[config.mk]
export PLATFORM = asap7
export DESIGN_NAME = block_modn_counter
export DESIGN_NICKNAME = d
export VERILOG_FILES = /design/src/rtl/block_modn_counter.sv
export SDC_FILE = /design/constraint.sdc
export NUM_CORES = 1
export LEC_CHECK = 0
export BUFFER_PORTS_ARGS = -buffer_cell BUFx2_ASAP7_75t_R
export CAP_MARGIN = 10
export CORE_UTILIZATION = 55
export CORNER = TC
export DETAILED_ROUTE_END_ITERATION = 8
export GPL_ROUTABILITY_DRIVEN = 0
export HOLD_SLACK_MARGIN = 5.0
export PLACE_DENSITY = 0.72
export REMOVE_ABC_BUFFERS = 1
export SLEW_MARGIN = 5
export SYNTH_ARGS = -nofsm -noshare
export SYNTH_HDL_FRONTEND = slang
export SYNTH_SLANG_ARGS = --single-unit
[constraint.sdc]
# times in ps, capacitances in fF
create_clock -name clk_50M -period 670 [get_ports clk_50M]
set_clock_uncertainty 5 [all_clocks]
set_input_delay 201 -clock clk_50M [delete_from_list [all_inputs] [get_ports clk_50M]]
set_output_delay 201 -clock clk_50M [all_outputs]
set_load 1 [all_outputs]
[src/rtl/block_modn_counter.sv]
// block_modn_counter: modulo-MOD up/down counter advanced by a two-speed prescaler,
// with synchronous load, enable, and registered tick / terminal-count pulses.
module block_modn_counter #(
    parameter int MOD      = 20,
    parameter int W        = 5,
    parameter int DIV_FAST = 12_500_000,
    parameter int DIV_SLOW = 50_000_000
) (
    input  logic         clk_50M,
    input  logic         reset,
    input  logic         S0,
    input  logic         S1,
    input  logic         en,
    input  logic         load,
    input  logic [W-1:0] load_val,
    output logic [W-1:0] Output,
    output logic         tick,
    output logic         tc
);
    localparam int DIV_MAX = DIV_FAST > DIV_SLOW ? DIV_FAST : DIV_SLOW;
    localparam int PW = DIV_MAX > 1 ? $clog2(DIV_MAX) : 1;
    localparam logic [PW-1:0] FAST_TOP = PW'(DIV_FAST - 1);
    localparam logic [PW-1:0] SLOW_TOP = PW'(DIV_SLOW - 1);
    localparam logic [W-1:0]  MOD_TOP  = W'(MOD - 1);
    localparam logic [W:0]    MOD_EXT  = (W + 1)'(MOD);
    logic [PW-1:0] psc_q, psc_d, top;
    logic [W-1:0]  cnt_q, cnt_d;
    logic          s1_q, s1_d, tick_q, tick_d, tc_q, tc_d;
    logic          s1_chg, adv, wrap, over;
    always_comb begin
        top    = S1 ? FAST_TOP : SLOW_TOP;
        s1_chg = S1 != s1_q;
        adv    = en && !load && !s1_chg && psc_q >= top;
        wrap   = S0 ? cnt_q == '0 : cnt_q == MOD_TOP;
        over   = {1'b0, load_val} >= MOD_EXT;
        psc_d  = (load || (en && (s1_chg || adv))) ? '0 : en ? psc_q + 1'b1 : psc_q;
        s1_d   = en ? S1 : s1_q;
        // load wins over any advance; out-of-range loads saturate to MOD-1
        cnt_d  = load ? (over ? MOD_TOP : load_val)
               : !adv ? cnt_q
               : wrap ? (S0 ? MOD_TOP : '0)
               : S0   ? cnt_q - 1'b1 : cnt_q + 1'b1;
        tick_d = adv;
        tc_d   = adv && wrap;
    end
    always_ff @(posedge clk_50M) begin
        if (reset) begin
            psc_q  <= '0;
            cnt_q  <= '0;
            s1_q   <= S1;
            tick_q <= 1'b0;
            tc_q   <= 1'b0;
        end else begin
            psc_q  <= psc_d;
            cnt_q  <= cnt_d;
            s1_q   <= s1_d;
            tick_q <= tick_d;
            tc_q   <= tc_d;
        end
    end
    assign Output = cnt_q;
    assign tick   = tick_q;
    assign tc     = tc_q;
endmodule

[asap7_excerpts/config.mk]
# Excerpt of asap7/config.mk
# The design's config.mk overrides what is set with ?=.
export DONT_USE_CELLS          = *x1p*_ASAP7* *xp*_ASAP7*
export DONT_USE_CELLS          += SDF* ICG*
export IO_PLACER_H             ?= M4
export IO_PLACER_V             ?= M5
export PLACE_DENSITY ?= 0.60
export MIN_ROUTING_LAYER       ?= M2
export MIN_CLK_ROUTING_LAYER   ?= M4
export MAX_ROUTING_LAYER       ?= M7
[asap7_excerpts/tech.lef]
# Excerpt of asap7/lef/asap7_tech_1x_201209.lef
LAYER M2
  TYPE ROUTING ;
  DIRECTION HORIZONTAL ;
  WIDTH 0.018 ;
  PITCH 0.045 0.036 ;
END M2
LAYER M3
  TYPE ROUTING ;
  DIRECTION VERTICAL ;
  PITCH 0.036 ;
  WIDTH 0.018 ;
END M3
LAYER M4
  TYPE ROUTING ;
  DIRECTION HORIZONTAL ;
  PITCH 0.048 ;
  WIDTH 0.024 ;
END M4
LAYER M5
  TYPE ROUTING ;
  DIRECTION VERTICAL ;
  PITCH 0.048 ;
  WIDTH 0.024 ;
END M5
LAYER M6
  TYPE ROUTING ;
  DIRECTION HORIZONTAL ;
  PITCH 0.064 ;
  WIDTH 0.032 ;
END M6
LAYER M7
  TYPE ROUTING ;
  DIRECTION VERTICAL ;
  PITCH 0.064 ;
  WIDTH 0.032 ;
  TYPE ROUTING ;
  DIRECTION VERTICAL ;
END M7
# Excerpt of asap7/lef/asap7sc7p5t_28_R_1x_220121a.lef
SITE asap7sc7p5t
  CLASS CORE ;
  SIZE 0.054 BY 0.270 ;
END asap7sc7p5t
[asap7_excerpts/setRC.tcl]
# Excerpt of asap7/setRC.tcl
# Resistance in kohm and capacitance in fF, per um of wire. Final timing uses extracted values instead.
set_layer_rc -layer M2 -resistance 4.62311E-02 -capacitance 1.84542E-01
set_layer_rc -layer M3 -resistance 3.63251E-02 -capacitance 1.53955E-01
set_layer_rc -layer M4 -resistance 2.03083E-02 -capacitance 1.89434E-01
set_layer_rc -layer M5 -resistance 1.93005E-02 -capacitance 1.71593E-01
set_layer_rc -layer M6 -resistance 1.18619E-02 -capacitance 1.76146E-01
set_layer_rc -layer M7 -resistance 1.25311E-02 -capacitance 1.47030E-01
set_wire_rc -signal -resistance 3.23151E-02 -capacitance 1.73323E-01
set_wire_rc -clock -resistance 5.13971E-02 -capacitance 1.44549E-01
[asap7_excerpts/cells.lib]
/* An excerpt, not the whole library; the values are those that the flow read. Cells: for some kinds
   of gate, the type with the most instances after synthesis of the first run. It also covers part
   of the worst setup path after layout of the first run. Delay tables are given for some arcs of
   that path, cut to the rows and columns near its slews and loads. Where several tables fit an
   arc's edges, the slowest sets its delay; tables that set no delay on this path are left out. All
   files have the units and conditions of the first. Everything else is left out. */
/* asap7/lib/NLDM/asap7sc7p5t_AO_RVT_TT_nldm_211120.lib.gz */
library (asap7sc7p5t_AO_RVT_TT_nldm_211120) {
  delay_model : table_lookup;
  capacitive_load_unit (1,ff);
  leakage_power_unit : "1pW";
  time_unit : "1ps";
  voltage_unit : "1V";
  nom_temperature : 25;
  nom_voltage : 0.7;
  operating_conditions (PVT_0P7V_25C) {
    process : 1;
    temperature : 25;
    voltage : 0.7;
  }
  lu_table_template (delay_template_7x7_x1) {
    variable_1 : input_net_transition;
    variable_2 : total_output_net_capacitance;
  }
  cell (AO221x1_ASAP7_75t_R) {
    area : 0.1458;
    pin (Y) {
      direction : output;
      function : "(A1 * A2) + (B1 * B2) + (C)";
      timing () {
        related_pin : "A1";
        timing_sense : positive_unate;
        timing_type : combinational;
        when : "(A2 * !B1 * !B2 * !C)";
        cell_rise (delay_template_7x7_x1) {
          index_1 ("5, 10");
          index_2 ("0.72, 1.44, 2.88");
          values ( \
            "26.1807, 29.8535, 36.3101", \
            "27.6367, 31.3152, 37.7607" \
          );
        }
      }
    }
    pin (A1) {
      direction : input;
      capacitance : 0.47191;
      rise_capacitance : 0.464921;
      fall_capacitance : 0.47191;
    }
    pin (A2) {
      direction : input;
      capacitance : 0.437606;
      rise_capacitance : 0.435392;
      fall_capacitance : 0.437606;
    }
    pin (B1) {
      direction : input;
      capacitance : 0.517836;
      rise_capacitance : 0.517645;
      fall_capacitance : 0.517836;
    }
    pin (B2) {
      direction : input;
      capacitance : 0.484954;
      rise_capacitance : 0.484954;
      fall_capacitance : 0.479405;
    }
    pin (C) {
      direction : input;
      capacitance : 0.481658;
      rise_capacitance : 0.475252;
      fall_capacitance : 0.481658;
    }
  }
}
/* asap7/lib/NLDM/asap7sc7p5t_INVBUF_RVT_TT_nldm_220122.lib.gz */
library (asap7sc7p5t_INVBUF_RVT_TT_nldm_211120) {
  lu_table_template (delay_template_7x7_x1) {
    variable_1 : input_net_transition;
    variable_2 : total_output_net_capacitance;
  }
  cell (BUFx2_ASAP7_75t_R) {
    area : 0.0729;
    pin (Y) {
      direction : output;
      function : "A";
      timing () {
        related_pin : "A";
        timing_sense : positive_unate;
        timing_type : combinational;
        cell_fall (delay_template_7x7_x1) {
          index_1 ("5, 10, 20");
          index_2 ("2.88, 5.76");
          values ( \
            "21.5177, 26.7805", \
            "23.2247, 28.4881", \
            "26.8191, 32.0155" \
          );
        }
      }
    }
    pin (A) {
      direction : input;
      capacitance : 0.534279;
      rise_capacitance : 0.534279;
      fall_capacitance : 0.53423;
    }
  }
  cell (INVx1_ASAP7_75t_R) {
    area : 0.04374;
    leakage_power () {
      value : 51.1588;
    }
    pin (Y) {
      direction : output;
      function : "!A";
      timing () {
        related_pin : "A";
        timing_sense : negative_unate;
        timing_type : combinational;
        cell_rise (delay_template_7x7_x1) {
          index_1 ("10, 20, 40");
          index_2 ("2.88, 5.76");
          values ( \
            "17.3129, 28.738", \
            "21.1646, 32.4575", \
            "28.2361, 39.9619" \
          );
        }
      }
    }
    pin (A) {
      direction : input;
      capacitance : 0.619928;
      rise_capacitance : 0.619928;
      fall_capacitance : 0.619647;
    }
  }
}
/* asap7/lib/NLDM/asap7sc7p5t_OA_RVT_TT_nldm_211120.lib.gz */
library (asap7sc7p5t_OA_RVT_TT_nldm_211120) {
  lu_table_template (delay_template_7x7_x1) {
    variable_1 : input_net_transition;
    variable_2 : total_output_net_capacitance;
  }
  cell (OA211x2_ASAP7_75t_R) {
    area : 0.11664;
    pin (Y) {
      direction : output;
      function : "(A1 * B * C) + (A2 * B * C)";
      timing () {
        related_pin : "A1";
        timing_sense : positive_unate;
        timing_type : combinational;
        cell_rise (delay_template_7x7_x1) {
          index_1 ("10, 20, 40");
          index_2 ("5.76, 11.52, 23.04");
          values ( \
            "38.5085, 50.7298, 73.8825", \
            "41.5378, 53.7815, 76.9395", \
            "47.3054, 59.5607, 82.7075" \
          );
        }
      }
    }
    pin (A1) {
      direction : input;
      capacitance : 0.488092;
      rise_capacitance : 0.483123;
      fall_capacitance : 0.488092;
    }
    pin (A2) {
      direction : input;
      capacitance : 0.516908;
      rise_capacitance : 0.516651;
      fall_capacitance : 0.516908;
    }
    pin (B) {
      direction : input;
      capacitance : 0.393812;
      rise_capacitance : 0.393812;
      fall_capacitance : 0.387549;
    }
    pin (C) {
      direction : input;
      capacitance : 0.404454;
      rise_capacitance : 0.404454;
      fall_capacitance : 0.395856;
    }
  }
}
/* asap7/lib/NLDM/asap7sc7p5t_SEQ_RVT_TT_nldm_220123.lib */
library (asap7sc7p5t_SEQ_RVT_TT_nldm_220123) {
  cell (DFFHQNx1_ASAP7_75t_R) {
    area : 0.2916;
    leakage_power () {
      value : 229.737;
    }
    pin (QN) {
      direction : output;
      function : "IQN";
    }
    pin (CLK) {
      direction : input;
      capacitance : 0.474736;
      rise_capacitance : 0.474467;
      fall_capacitance : 0.474736;
    }
    pin (D) {
      direction : input;
      capacitance : 0.558822;
      rise_capacitance : 0.558822;
      fall_capacitance : 0.555706;
    }
    ff (IQN,IQNN) {
      clocked_on : "CLK";
      next_state : "!D";
    }
  }
}
/* asap7/lib/NLDM/asap7sc7p5t_SIMPLE_RVT_TT_nldm_211120.lib.gz */
library (asap7sc7p5t_SIMPLE_RVT_TT_nldm_211120) {
  lu_table_template (delay_template_7x7_x1) {
    variable_1 : input_net_transition;
    variable_2 : total_output_net_capacitance;
  }
  cell (AND2x2_ASAP7_75t_R) {
    area : 0.08748;
    leakage_power () {
      value : 149.786;
    }
    pin (Y) {
      direction : output;
      function : "(A * B)";
    }
    pin (A) {
      direction : input;
      capacitance : 0.483326;
      rise_capacitance : 0.483326;
      fall_capacitance : 0.470103;
    }
    pin (B) {
      direction : input;
      capacitance : 0.526322;
      rise_capacitance : 0.526025;
      fall_capacitance : 0.526322;
    }
  }
  cell (AND4x2_ASAP7_75t_R) {
    area : 0.11664;
    pin (Y) {
      direction : output;
      function : "(A * B * C * D)";
      timing () {
        related_pin : "D";
        timing_sense : positive_unate;
        timing_type : combinational;
        cell_rise (delay_template_7x7_x1) {
          index_1 ("10, 20, 40");
          index_2 ("5.76, 11.52");
          values ( \
            "49.1926, 62.25", \
            "50.7862, 63.8108", \
            "53.5304, 66.5507" \
          );
        }
      }
    }
    pin (A) {
      direction : input;
      capacitance : 0.594102;
      rise_capacitance : 0.593134;
      fall_capacitance : 0.594102;
    }
    pin (B) {
      direction : input;
      capacitance : 0.551155;
      rise_capacitance : 0.551155;
      fall_capacitance : 0.540222;
    }
    pin (C) {
      direction : input;
      capacitance : 0.548683;
      rise_capacitance : 0.548683;
      fall_capacitance : 0.536434;
    }
    pin (D) {
      direction : input;
      capacitance : 0.565816;
      rise_capacitance : 0.565816;
      fall_capacitance : 0.553128;
    }
  }
  cell (OR3x1_ASAP7_75t_R) {
    area : 0.08748;
    leakage_power () {
      value : 98.7865;
    }
    pin (Y) {
      direction : output;
      function : "(A) + (B) + (C)";
    }
    pin (A) {
      direction : input;
      capacitance : 0.591509;
      rise_capacitance : 0.591509;
      fall_capacitance : 0.589412;
    }
    pin (B) {
      direction : input;
      capacitance : 0.553062;
      rise_capacitance : 0.541743;
      fall_capacitance : 0.553062;
    }
    pin (C) {
      direction : input;
      capacitance : 0.553348;
      rise_capacitance : 0.540973;
      fall_capacitance : 0.553348;
    }
  }
}
## After elaboration in Yosys (flattened, before gate mapping)

Index checks and enable logic that the tools add are counted.

| word-level totals | value |
|---|---|
| register bits | 34 |
| bits of input ports | 11 |
| output and inout port bits | 7 |
| word-level logic and storage cells | 35 |

| operators by class | value |
|---|---|
| add/sub/neg operators | 3 |
| magnitude comparators | 2 |
| equal/unequal tests | 2 |
| multiplexer cells | 10 |
| reduce and logical (&&, ||, !) cells | 13 |

Operator list:

| kind | count |
|---|---|
| 2-to-1 mux 5 bit | 6 |
| adder 26 x 1 -> 26 bit, second input constant | 1 |
| >= comparator 26 bit | 1 |
| 2-to-1 mux 26 bit | 1 |
| adder 5 x 1 -> 5 bit, second input constant | 1 |
| == test 5 bit, second input constant | 1 |
| >= comparator 5 bit, second input constant | 1 |
| logical AND 1 bit | 5 |
| zero test 5 bit | 1 |
| subtractor 5 x 1 -> 5 bit, second input constant | 1 |
| nonzero test 2 bit | 2 |
| 2-to-1 mux 1 bit | 3 |
| zero test 1 bit | 2 |
| logical OR 1 bit | 2 |
| OR reduction 2 bit | 1 |
| inequality test 1 bit | 1 |

## Longest topological paths before layout

Gate-level depths: netlist of the first run.

| logic depth | value |
|---|---|
| depth after elaboration | 8 |
| gate-level depth with buffers | 8 |

## Worst setup path after synthesis of the first run

Ideal clock, no wire load.

| timing path | value |
|---|---|
| path type | in2reg |
| start point | in S1 |
| end point | reg psc_q[10] |
| library setup time | 20.1 ps |
| data arrival time | 424.1 ps |
| path slack | 220.8 ps |
| stages | 8 |
| path buffers | 2 |
| cell sequence | INVx1 > OA21x2 > AO221x1 > AND4x2 > OA211x2 > BUFx6f > BUFx6f > AND3x2 |

| between the ends | value |
|---|---|
| longest elaborated chain between the ends | 8 |
| elaborated cells between the ends (all ways) | 10 |
| those cells by class | order compare: 1; eq/ne: 1; mux: 1; reduce/logical: 7 |

RTL lines:

| what | line | RTL |
|---|---|---|
| start: declaration | 12 | `input logic S1,` |
| parallel branches: the longest is 4 deep, another holds >= comparator 26 bit | - |  |
| logical OR 1 bit (*) | 36 | `psc_d = (load \|\| (en && (s1_chg \|\| adv))) ? '0 : en ? psc_q + 1'b1 : psc_q;` |
| logical AND 1 bit (*) | 36 |  |
| logical OR 1 bit (*) | 36 |  |
| OR reduction 2 bit (no source line) (*) | - |  |
| end signal: assignment | 54 | `psc_q <= psc_d;` |
| end: declaration | 26 | `logic [PW-1:0] psc_q, psc_d, top;` |

Every way passes the cells marked *.
A chain may end at the register's enable or synchronous reset.

## Worst setup path in the final report of the first run

Same ends and word-level chain as after synthesis.

## Use of the excerpt's cells after synthesis of the first run

Instances and area:

| cell type | count | total area (um2) |
|---|---|---|
| DFFHQNx1 | 34 | 9.914 |
| OR3x1 | 22 | 1.925 |
| INVx1 | 19 | 0.831 |
| AND2x2 | 17 | 1.487 |
| OA211x2 | 8 | 0.933 |
| BUFx2 | 4 | 0.292 |
| AO221x1 | 1 | 0.146 |
| AND4x2 | 1 | 0.117 |
| types not in the excerpt (19) | 116 | 13.224 |
| all cells | 222 | 28.868 |

## Worst setup path after layout of the first run, arc by arc

Extracted parasitics: loads include the wires, and delays are computed at the effective capacitance, not at the whole load.

| launch | value |
|---|---|
| path type | in2reg |
| input arrival | 201.0 ps |

Arcs:

| cell type | arc | edge in and out | input wire delay (ps) | slew at the input (ps) | fanout | load capacitance (fF) | arc delay (ps) | output arrival (ps) |
|---|---|---|---|---|---|---|---|---|
| BUFx2 | A -> Y | fall -> fall | 0.0 | 0.1 | 7 | 5.34 | 24.1 | 225.1 |
| INVx1 | A -> Y | fall -> rise | 0.3 | 23.5 | 8 | 5.20 | 31.2 | 256.7 |
| OA21x2 | A1 -> Y | rise -> rise | 0.8 | 51.2 | 1 | 0.59 | 31.4 | 288.8 |
| AO221x1 | A1 -> Y | rise -> rise | 0.0 | 9.6 | 1 | 0.64 | 27.1 | 316.0 |
| AND4x2 | D -> Y | rise -> rise | 0.1 | 12.6 | 8 | 5.97 | 49.9 | 365.9 |
| OA211x2 | A1 -> Y | rise -> rise | 0.5 | 37.3 | 26 | 19.06 | 71.9 | 438.3 |
| AND3x2 | A -> Y | rise -> rise | 5.2 | 96.8 | 1 | 0.67 | 45.3 | 488.7 |

| end of the path | value |
|---|---|
| data arrival time | 488.8 ps |
| required time | 704.8 ps |
| path slack | 216.1 ps |

==> key figures, run 1 <==
Setup path
  – Crit path kind: in -> reg
  – Largest fanout on the critical path: 26
  – CP endpoint kind: register
  – CP startpoint kind: primary input
  – CP arrival: 489 ps
  – Required time of the critical path: 705 ps

Yosys
  – Cell area after synthesis: 28.9 um2
  – Share of synthesized registers carrying an async set or reset: 0%
  – Cell taking the most area after synthesis: DFFHQNx1
  – Syn. warnings: 1
  – Cell variety after synth: 27
  – Syn avg cell area: between 0.1 and 0.15 um2
  – Gate Count Post-Synth: 222
  – Post-synthesis sequential area ratio: 34.3%
  – Main flop type after synthesis: DFFHQNx1
  – Synth top area share: around 34%
  – Top cells by area, synth: DFFHQNx1 34%, XOR2x2 7.2%, OR3x1 6.7%, AND2x2 5.2%, AND3x1 4.5%
  – Register bit total from synthesis: 34

Timing
  – Period utilization: 67.8%
  – RSZ-0062 raised after global routing: no
  – Max Slew Vio Count: 0
  – Min Hold Slack: 60.0 ps
  – Setup TNS: 0 ps
  – Final min period: 454 ps
  – Worst slew margin: 69.7%
  – Measured slew at the worst slew-check pin: between 90 and 100 ps
  – Final setup viols: 0
  – Fin. Hold Viols: 0
  – Max Clock Freq: 2200 MHz

Power
  – PwrDens: 4290 nW/um2
  – Switching Fraction: 23.2%
  – Combinational Power Share: 11.1%
  – P_sw: 0.0000321 W
  – Clock power share: 43.9%
  – Leakage power: around 29 nW
  – Maximum vdd ir drop: 1.38 mV
  – Total power: 0.000138 W
  – Flop pwr share: between 40% and 50%
  – Pint: 0.000106 W

Place
  – Number of port buffers: 17
  – HPWL Detailed: ~340 um

Floorplanning
  – Die height: a little over 9 um
  – Core ar.: 50.4 um2
  – Num rows: 26
  – Die W: 9.24 um
  – Initial Util: 57.3%
  – Ports: 18
  – Die area: 85.5 um2

CTS
  – CTS Buf Count: 5
  – # Post-CTS Setup Buffers: 0
  – Clock Sinks: 34
  – H-tree Lvls: 2
  – Max clock buf depth: 2
  – Post_cts resized: 0
  – Worst skew pair latency: 53 ps
  – CTS tree: done
  – Root buf cell: BUFx2
  – CTS clk-pin slew, worst paths: around 35 ps
  – Hold_buf cts: 0

Drt
  – Drt pass-1 iters: 4
  – Antenna viol nets, final: 0
  – Drt initial violations: 57
  – DRC: 0
  – Total Wirelength: 468 um
  – Vias: 1943
  – Routed len/inst: 1.60 um
  – DR vias/cell: ~6.7

Cells and area
  – Share of cells above drive strength 1: 38.3%
  – Diodes inserted: 0
  – Area grow syn2layout: 11.6%
  – Nets: 251
  – Final core occ: 63.9%

Global route
  – First-pass GRT wire length: slightly below 800 um
  – GRT overflow: 0
  – Largest net degree at the start of global routing: 27
  – Number of global-route vias before repair: 1859
  – Global-route usage over all layers: 6.91%

Status
  – Status: finished, final reports clean

Run
  – Max_cap viols: 0

Hold path
  – Worst hold path class: reg -> reg
## per-layer routing
layer  GRT usage (%)  routed length [um]
M2              16.6                 206
M3              13.0                 223
M4              1.75                  21
M5              2.32                  15
M6                 0                   0
M7                 0                   0
## sequential cells by signal, summed over array words and instances, names as in the netlist
register and count:
Output 5, psc_q 26, s1_q 1, tc 1, tick 1
## worst max-delay path: stages
cell	delay [ps]
BUFx2	24
INVx1	31
OA21x2	31
AO221x1	27
AND4x2	50
OA211x2	72
AND3x2	45
## stage by stage
step	std cells	instance area (um2)	worst slack, ps
2_1_floorplan	215	28.1	217
3_3_place_gp	284	30.9	163
3_5_place_dp	284	30.9	159
4_1_cts	292	32.2	220
5_1_grt	292	32.2	211
6_report	292	32.2	216
## cells in the mapped netlist (3+ instances only)
cell type	number
AND2x2	17
AND3x1	15
AO21x1	8
AOI211x1	4
BUFx2	4
BUFx6f	3
DFFHQNx1	34
INVx1	19
NAND2x1	8
NOR2x1	6
OA211x2	8
OA21x2	9
OAI21x1	7
OR2x2	8
OR3x1	22
OR4x1	12
OR5x1	7
XNOR2x2	7
XOR2x2	13
## layout by cell type, fill, tap and decap left out, drive strengths merged, types with 8 or more instances in the layout
| cell | synthesis | layout |
|---|---|---|
| OA211 | 8 | 8 |
| AO21 | 8 | 8 |
| NAND2 | 8 | 8 |
| OR2 | 8 | 8 |
| AND2 | 18 | 18 |
| DFFHQN | 34 | 34 |
| OR3 | 22 | 22 |
| BUF | 7 | 24 |
| OR4 | 12 | 12 |
| INV | 19 | 20 |
| XOR2 | 13 | 13 |
| AND3 | 17 | 17 |
| OA21 | 9 | 9 |
## power by group through the flow
stage               sequential [W]  clock (W)  combinational [W]
floorplan                0.0000648          0          0.0000115
global placement         0.0000651          0          0.0000152
detailed placement       0.0000651          0          0.0000152
CTS                      0.0000623  0.0000610          0.0000153
global route             0.0000624  0.0000626          0.0000161
finish                   0.0000624  0.0000607          0.0000153
## cell families (layout without fill, tap and decap cells)
| group | Yosys count | in the layout | synth area share [%] |
|---|---|---|---|
| compound gates | 42 | 42 | 16.7 |
| xor+xnor | 20 | 20 | 11.1 |
| simple gates | 99 | 99 | 31.7 |
| flops | 34 | 34 | 34.3 |
| fa+ha+maj | 1 | 1 | 0.707 |
| buf+inv | 26 | 44 | 5.40 |
## final timing paths
| check | cells after the start | end | startpoint | slack [ps] |
|---|---|---|---|---|
| worst min register to register | 2 | psc_q[4] | psc_q[4] | 60 |
| worst max register to register | 6 | psc_q[25] | psc_q[2] | 309 |
| worst max-delay path | 7 | psc_q[10] | S1 | 216 |
| worst min-delay path | 2 | psc_q[4] | psc_q[4] | 60 |
## layout make-up
type	count	area [um2]
repair buffers	17	1.24
well taps	52	1.52
clock buffers	7	1.24
multi-input cells	162	17.4
inverters	19	0.831
clock inverters	1	0.0729
flip-flops and latches	34	9.91
fillers	267	18.2
Power figures use the tool's default switching activity.
==> inputs of run 2 (changes only) <==
Settings changed: ABC_AREA set to 1, PLACE_DENSITY 0.72 to 0.71.
Clock period 670 ps to 470 ps, I/O delays scaled along.
==> run 2 against run 1 <==
  * Non-clock buffer count is 3 higher
  * Setup slack got worse by 130 ps
  * Sequential power grew 42%
  * Highest routed layer unchanged
==> key figures, run 2 <==
Status
  – Status: finished, final reports clean

Cells and area
  – Largest Register: psc_q
  – Nets: 335 (+33%)
  – Share of cells above drive strength 1: 27.8% (-11 points)
  – Most frequent cells in the layout: 42 x INVx1, 42 x NOR2x1, 34 x DFFHQNx1
  – Flip-flop count of the largest register after layout: 26 (unchanged)
  – Area grow syn2layout: 7.01%
  – Diodes inserted: 0 (unchanged)

Timing
  – Fin. Hold Viols: 0 (unchanged)
  – Final setup viols: 0 (unchanged)
  – Max Clock Freq: 2590 MHz
  – Max Slew Vio Count: 0 (unchanged)
  – Period utilization: 82.3%
  – Final min period: 387 ps
  – Measured slew at the worst slew-check pin: 101 ps (+4.40 ps)
  – RSZ-0062 raised after global routing: no
  – Min setup slack post-route: 83.4 ps (-133 ps)
  – Worst slew margin: 68.4% (-1.4 points)
  – Setup TNS: 0 ps (unchanged)

Yosys
  – Syn avg cell area: 0.126 um2 (-3.3%)
  – Post-synthesis sequential area ratio: 25.8% (-8.6 points)
  – Cell taking the most area after synthesis: DFFHQNx1
  – Share of synthesized registers carrying an async set or reset: 0% (unchanged)
  – Synth top area share: 25.8% (-8.6 points)
  – Syn. warnings: 1 (unchanged)
  – Commonest cells post-synth: 42 x INVx1, 42 x NOR2x1, 34 x DFFHQNx1, 28 x NAND2x1, 21 x XOR2x2
  – Cell variety after synth: 27 (unchanged)
  – Gate Count Post-Synth: 306 (+38%)
  – Register bit total from synthesis: 34 (unchanged)
  – Cell area after synthesis: 38.5 um2 (+33%)
  – Main flop type after synthesis: DFFHQNx1
  – Top cells by area, synth: DFFHQNx1 26%, NOR2x1 9.6%, XOR2x2 8.8%, NOR2x2 7.6%, NAND2x1 6.4%

Power
  – Maximum vdd ir drop: 1.23 mV (-10%)
  – Total power: 0.000173 W (+25%)
  – PwrDens: 4210 nW/um2 (-2.0%)
  – Leakage power: 33.1 nW (+15%)

Setup path
  – CP arrival: 419 ps (-70 ps)
  – Required time of the critical path: 502 ps (-203 ps)
  – Worst flop-to-flop path endpoint: psc_q[23]
  – Crit path to: psc_q[12]
  – Setup crit start: S1
  – FF-to-FF setup slack: 124 ps (-185 ps)
  – Largest fanout on the critical path: 26 (unchanged)
  – FF-to-FF path depth: 8 (+2)
  – CP endpoint kind: register
  – CP startpoint kind: primary input
  – Crit path kind: in -> reg
  – Reg-to-reg startpoint: psc_q[0]

Drt
  – Vias: 2403 (+24%)
  – DR vias/cell: 6.26 (-6.0%)
  – DRC: 0 (unchanged)
  – Drt pass-1 iters: 2 (-2)
  – Total Wirelength: 552 um (+18%)
  – Antenna viol nets, final: 0 (unchanged)
  – Drt initial violations: 16 (-72%)
  – Routed len/inst: 1.44 um (-10%)

CTS
  – CTS Buf Count: 5 (unchanged)
  – H-tree Lvls: 2 (unchanged)
  – # Post-CTS Setup Buffers: 0 (unchanged)
  – Clock Sinks: 34 (unchanged)
  – CTS tree: done
  – Max clock buf depth: 2 (unchanged)
  – Post_cts resized: 0 (unchanged)
  – Worst skew pair latency: 53 ps (about the same)
  – Hold_buf cts: 0 (unchanged)
  – Root buf cell: BUFx2
  – CTS clk-pin slew, worst paths: 31 ps (-4 ps)

Place
  – HPWL Detailed: 429 um (+27%)
  – Number of port buffers: 17 (unchanged)
  – Setup WS pre-CTS: 27.6 ps (-131 ps)

Floorplanning
  – Initial Util: 57.1% (-0.16 points)
  – Num rows: 30 (+15%)
  – Die area: 107 um2 (+26%)
  – Ports: 18 (unchanged)
  – Die W: 10.4 um (+12%)
  – Die height: 10.4 um (+12%)
  – Core ar.: 67.4 um2 (+34%)

Global route
  – First-pass GRT wire length: 942 um (+20%)
  – Number of global-route vias before repair: 2269 (+22%)
  – GRT overflow: 0 (unchanged)
  – Largest net degree at the start of global routing: 27 (unchanged)
  – Global-route usage over all layers: 6.63% (-0.28 points)

Run
  – Max_cap viols: 0 (unchanged)

Hold path
  – Worst hold path class: reg -> reg
  – Hold Path Origin: s1_q
## run 2: changes by cell type after synthesis, moves of 7 or more
cell,previous run,this run
AND2x2,17,7
AOI21x1,2,15
INVx1,19,42
NAND2x1,8,28
NAND3x1,0,13
NOR2x1,6,42
NOR2x2,0,20
NOR3x1,0,7
OA211x2,8,0
OAI21x1,7,19
OR3x1,22,3
OR4x1,12,4
OR5x1,7,0
XOR2x2,13,21
## run 2: metrics by stage
step	hold WS, ps	utilization (%)	cell area, um2	cells
2_1_floorplan	58.6	-	37.1	296
3_3_place_gp	60.6	60.0	40.4	376
3_5_place_dp	61.2	60.0	40.4	376
4_1_cts	60.9	61.1	41.2	384
5_1_grt	62.4	61.1	41.2	384
6_report	60.7	61.1	41.2	384
## run 2: worst max-delay path, cell delays in order
cell and delay (ps):
BUFx2 45, XOR2x1 40, NOR2x1 23, NAND3x1 33, NOR3x1 21, OAI21x1 26, NAND3x2 13, BUFx6f 38
NOR2x1 20
## run 2: per-layer routing
layer	part of all wire, %	wire (um)	vias to the layer above	track usage [%]
M1	-	-	994	-
M2	45	248	1322	16.1
M3	48	264	71	12.2
M4	4.0	22	16	1.67
M5	2.9	16	0	2.28
M6	0	0	0	0
M7	0	0	-	0
## run 2: cell type report
class,instances,area [um2]
Clock buffer,8,0.758
Fill cell,391,26.2
Inverter,43,1.90
Multi-Input combinational cell,219,25.3
Sequential cell,34,9.91
Tap cell,60,1.75
Timing Repair Buffer,20,1.56
## run 2: how the worst min path moves through the flow
stage	endpoint	slack (ps)	cells after the start
floorplan	s1_q	59	2
global placement	s1_q	61	2
detailed placement	s1_q	61	2
CTS	s1_q	61	2
global route	s1_q	62	2
finish	s1_q	61	2
## run 2: logic make-up after synthesis
logic type	after synthesis	share of synthesized area [%]
buffers and inverters	53	8.49
DFF	34	25.8
adders and majority gates	1	0.531
AOI/OAI and AO/OA	49	13.9
xor gates and xnor gates	27	11.3
and+or+nand+nor	142	40.0
## run 2: power breakdown
group	total (W)	switching, W	internal (W)
clock network	0.0000550	0.0000293	0.0000256
registers	0.0000883	0.00000177	0.0000866
logic	0.0000298	0.0000178	0.0000120
==> inputs of run 3 (changes only) <==
Clock period 470 ps to 360 ps, I/O delays scaled along.
==> run 3 against run 2 <==
  * Largest power group unchanged
  * Die area unchanged
  * Critical endpoint unchanged
  * Sequential power up 30%
  * First-iteration DRC count up 69%
  * Routed wire length down 3.4%
  * Cell count up 3.9%
  * Flip-flop and latch count unchanged
==> key figures, run 3 (same netlist as run 2, synthesis figures left out) <==
Setup path
  – Reg-to-reg startpoint: psc_q[20]
  – Sum of buffers and inverters on the critical path: 3 (+1)
  – Largest fanout on the critical path: 7 (-73%)
  – Slowest cell on crit path: BUFx6f
  – Critical path's top delay family: simple AND/OR/NAND/NOR gates
  – Critical Path Max Stage Delay: 32 ps (-14 ps)
  – CP startpoint kind: primary input
  – CP arrival: 344 ps (-75 ps)
  – FF-to-FF setup slack: 51 ps (-73 ps)
  – Required time of the critical path: 392 ps (-110 ps)
  – CP endpoint kind: register
  – Crit path kind: in -> reg
  – Crit-path cells: BUFx2 -> BUFx3 -> OAI21x1 -> NAND2x1 -> NOR2x1 -> NAND2x1 -> NOR3x1 -> OAI21x1 -> NAND3x2 -> BUFx6f -> NOR2x1
  – FF-to-FF path depth: 9 (+1)
  – Critical path depth: 11 (+2)
  – Worst flop-to-flop path endpoint: psc_q[12]

Drt
  – Drt initial violations: 27 (+11)
  – DR vias/cell: 5.93 (-5.2%)
  – DRC: 0 (unchanged)
  – Antenna viol nets, final: 0 (unchanged)
  – Drt pass-1 iters: 3 (+1)
  – Vias: 2367 (-1.5%)
  – Routed len/inst: 1.34 um (-7.1%)
  – Total Wirelength: 533 um (-3.4%)

Cells and area
  – Final core occ: 63.2% (+2.1 points)
  – Nets: 352 (+5.1%)
  – Largest Register: psc_q
  – Flip-flop count of the largest register after layout: 26 (unchanged)
  – Area grow syn2layout: 10.6%
  – Most frequent cells in the layout: 42 x INVx1, 42 x NOR2x1, 34 x DFFHQNx1
  – Non-Filler Instances: 399 (+3.9%)
  – Diodes inserted: 0 (unchanged)
  – Share of cells above drive strength 1: 31.0% (+3.2 points)

CTS
  – H-tree Lvls: 2 (unchanged)
  – Clock Sinks: 34 (unchanged)
  – CTS clk-pin slew, worst paths: 32 ps (about the same)
  – Hold_buf cts: 0 (unchanged)
  – Worst skew pair latency: 51 ps (-2 ps)
  – CTS Buf Count: 5 (unchanged)
  – Root buf cell: BUFx2
  – CTS tree: done
  – # Post-CTS Setup Buffers: 0 (unchanged)
  – Max clock buf depth: 2 (unchanged)
  – Post_cts resized: 0 (unchanged)

Hold path
  – Hold endpoint: s1_q
  – Worst hold path class: reg -> reg
  – Hold Path Origin: s1_q
  – Hold path depth: 2 (unchanged)

Power
  – Leakage power: 35.6 nW (+7.5%)
  – Combinational Power Share: 20.1% (+2.9 points)
  – Flop pwr share: 54.3% (+3.3 points)
  – PwrDens: 5000 nW/um2 (+19%)
  – P_sw: 0.0000614 W (+25%)
  – Switching Fraction: 28.9% (+0.58 points)
  – Maximum vdd ir drop: 1.25 mV (+1.3%)
  – Clock power share: 25.6% (-6.1 points)
  – Pint: 0.000151 W (+22%)

Floorplanning
  – Num rows: 30 (unchanged)
  – Die area: 107 um2 (unchanged)
  – Core ar.: 67.4 um2 (unchanged)
  – Die W: 10.4 um (unchanged)
  – Ports: 18 (unchanged)
  – Die height: 10.4 um (unchanged)
  – Initial Util: 57.1% (unchanged)

Place
  – Number of port buffers: 17 (unchanged)
  – HPWL Detailed: 453 um (+5.5%)
  – Setup WS pre-CTS: -10.2 ps (-37.9 ps)
  – Dpl cells: 393 (+4.5%)

Global route
  – GRT overflow: 0 (unchanged)
  – Number of global-route vias before repair: 2335 (+2.9%)
  – Global-route usage over all layers: 6.75% (+0.12 points)
  – First-pass GRT wire length: 970 um (+3.0%)
  – Largest net degree at the start of global routing: 11 (-59%)

Timing
  – Final min period: roughly 310 ps
  – Max Slew Vio Count: 0 (unchanged)
  – Min Hold Slack: 60.9 ps (+0.205 ps)
  – Setup TNS: 0 ps (unchanged)
  – Final setup viols: 0 (unchanged)
  – Measured slew at the worst slew-check pin: 75.3 ps (-26.0 ps)
  – RSZ-0062 raised after global routing: no
  – Period utilization: 86.6%
  – Worst slew margin: 76.5% (+8.1 points)
  – Min setup slack post-route: 48.1 ps (-35.2 ps)
  – Fin. Hold Viols: 0 (unchanged)
  – Max Clock Freq: 3210 MHz

Status
  – Status: finished, final reports clean

Run
  – Max_cap viols: 0 (unchanged)
## run 3: cell types whose count changed in the layout (fill, tap and decap cells not counted)
cell,previous run,this run
BUFx6f,1,4
BUFx10,1,0
BUFx3,2,16
BUFx2,23,22
## run 3: power groups by stage
stage / clock, W / sequential (W) / combinational [W]
2_1_floorplan: 0 / 0.000120 / 0.0000293
3_3_place_gp: 0 / 0.000120 / 0.0000428
3_5_place_dp: 0 / 0.000120 / 0.0000429
4_1_cts: 0.0000559 / 0.000115 / 0.0000431
5_1_grt: 0.0000589 / 0.000116 / 0.0000449
6_report: 0.0000544 / 0.000115 / 0.0000428
## run 3: routing by layer
layer / routed length [um] / vias up / global-route usage (%)
M4: 25 / 14 / 1.79
M2: 234 / 1263 / 15.8
M1: - / 1027 / -
M7: 0 / - / 0
M5: 13 / 0 / 1.82
M6: 0 / 0 / 0
M3: 260 / 63 / 13.3
## run 3: worst max-delay path by stage
stage | startpoint | to
floorplan | load | psc_q[12]
CTS | psc_q[20] | psc_q[12]
global placement | S1 | psc_q[12]
global route | psc_q[0] | psc_q[23]
finish | S1 | psc_q[12]
detailed placement | S1 | psc_q[12]
## run 3: final cells by class
cell class              count  area, um2
multi-input cells         219       25.3
well taps                  60       1.75
clock buffers               6      0.481
fillers                   370       24.8
inverters                  43       1.90
flip-flops and latches     34       9.91
repair buffers             37       3.22
## run 3: tightest hold or removal path, stage by stage (launching register included)
cell,delay [ps]
DFFHQNx1,58
OR3x1,19
NAND2x1,7
## run 3: stage by stage
step,total power [W],instance area [um2]
2_1_floorplan,0.000149,37.1
5_1_grt,0.000219,42.5
4_1_cts,0.000214,42.5
3_5_place_dp,0.000163,42.1
6_report,0.000213,42.5
3_3_place_gp,0.000163,42.1
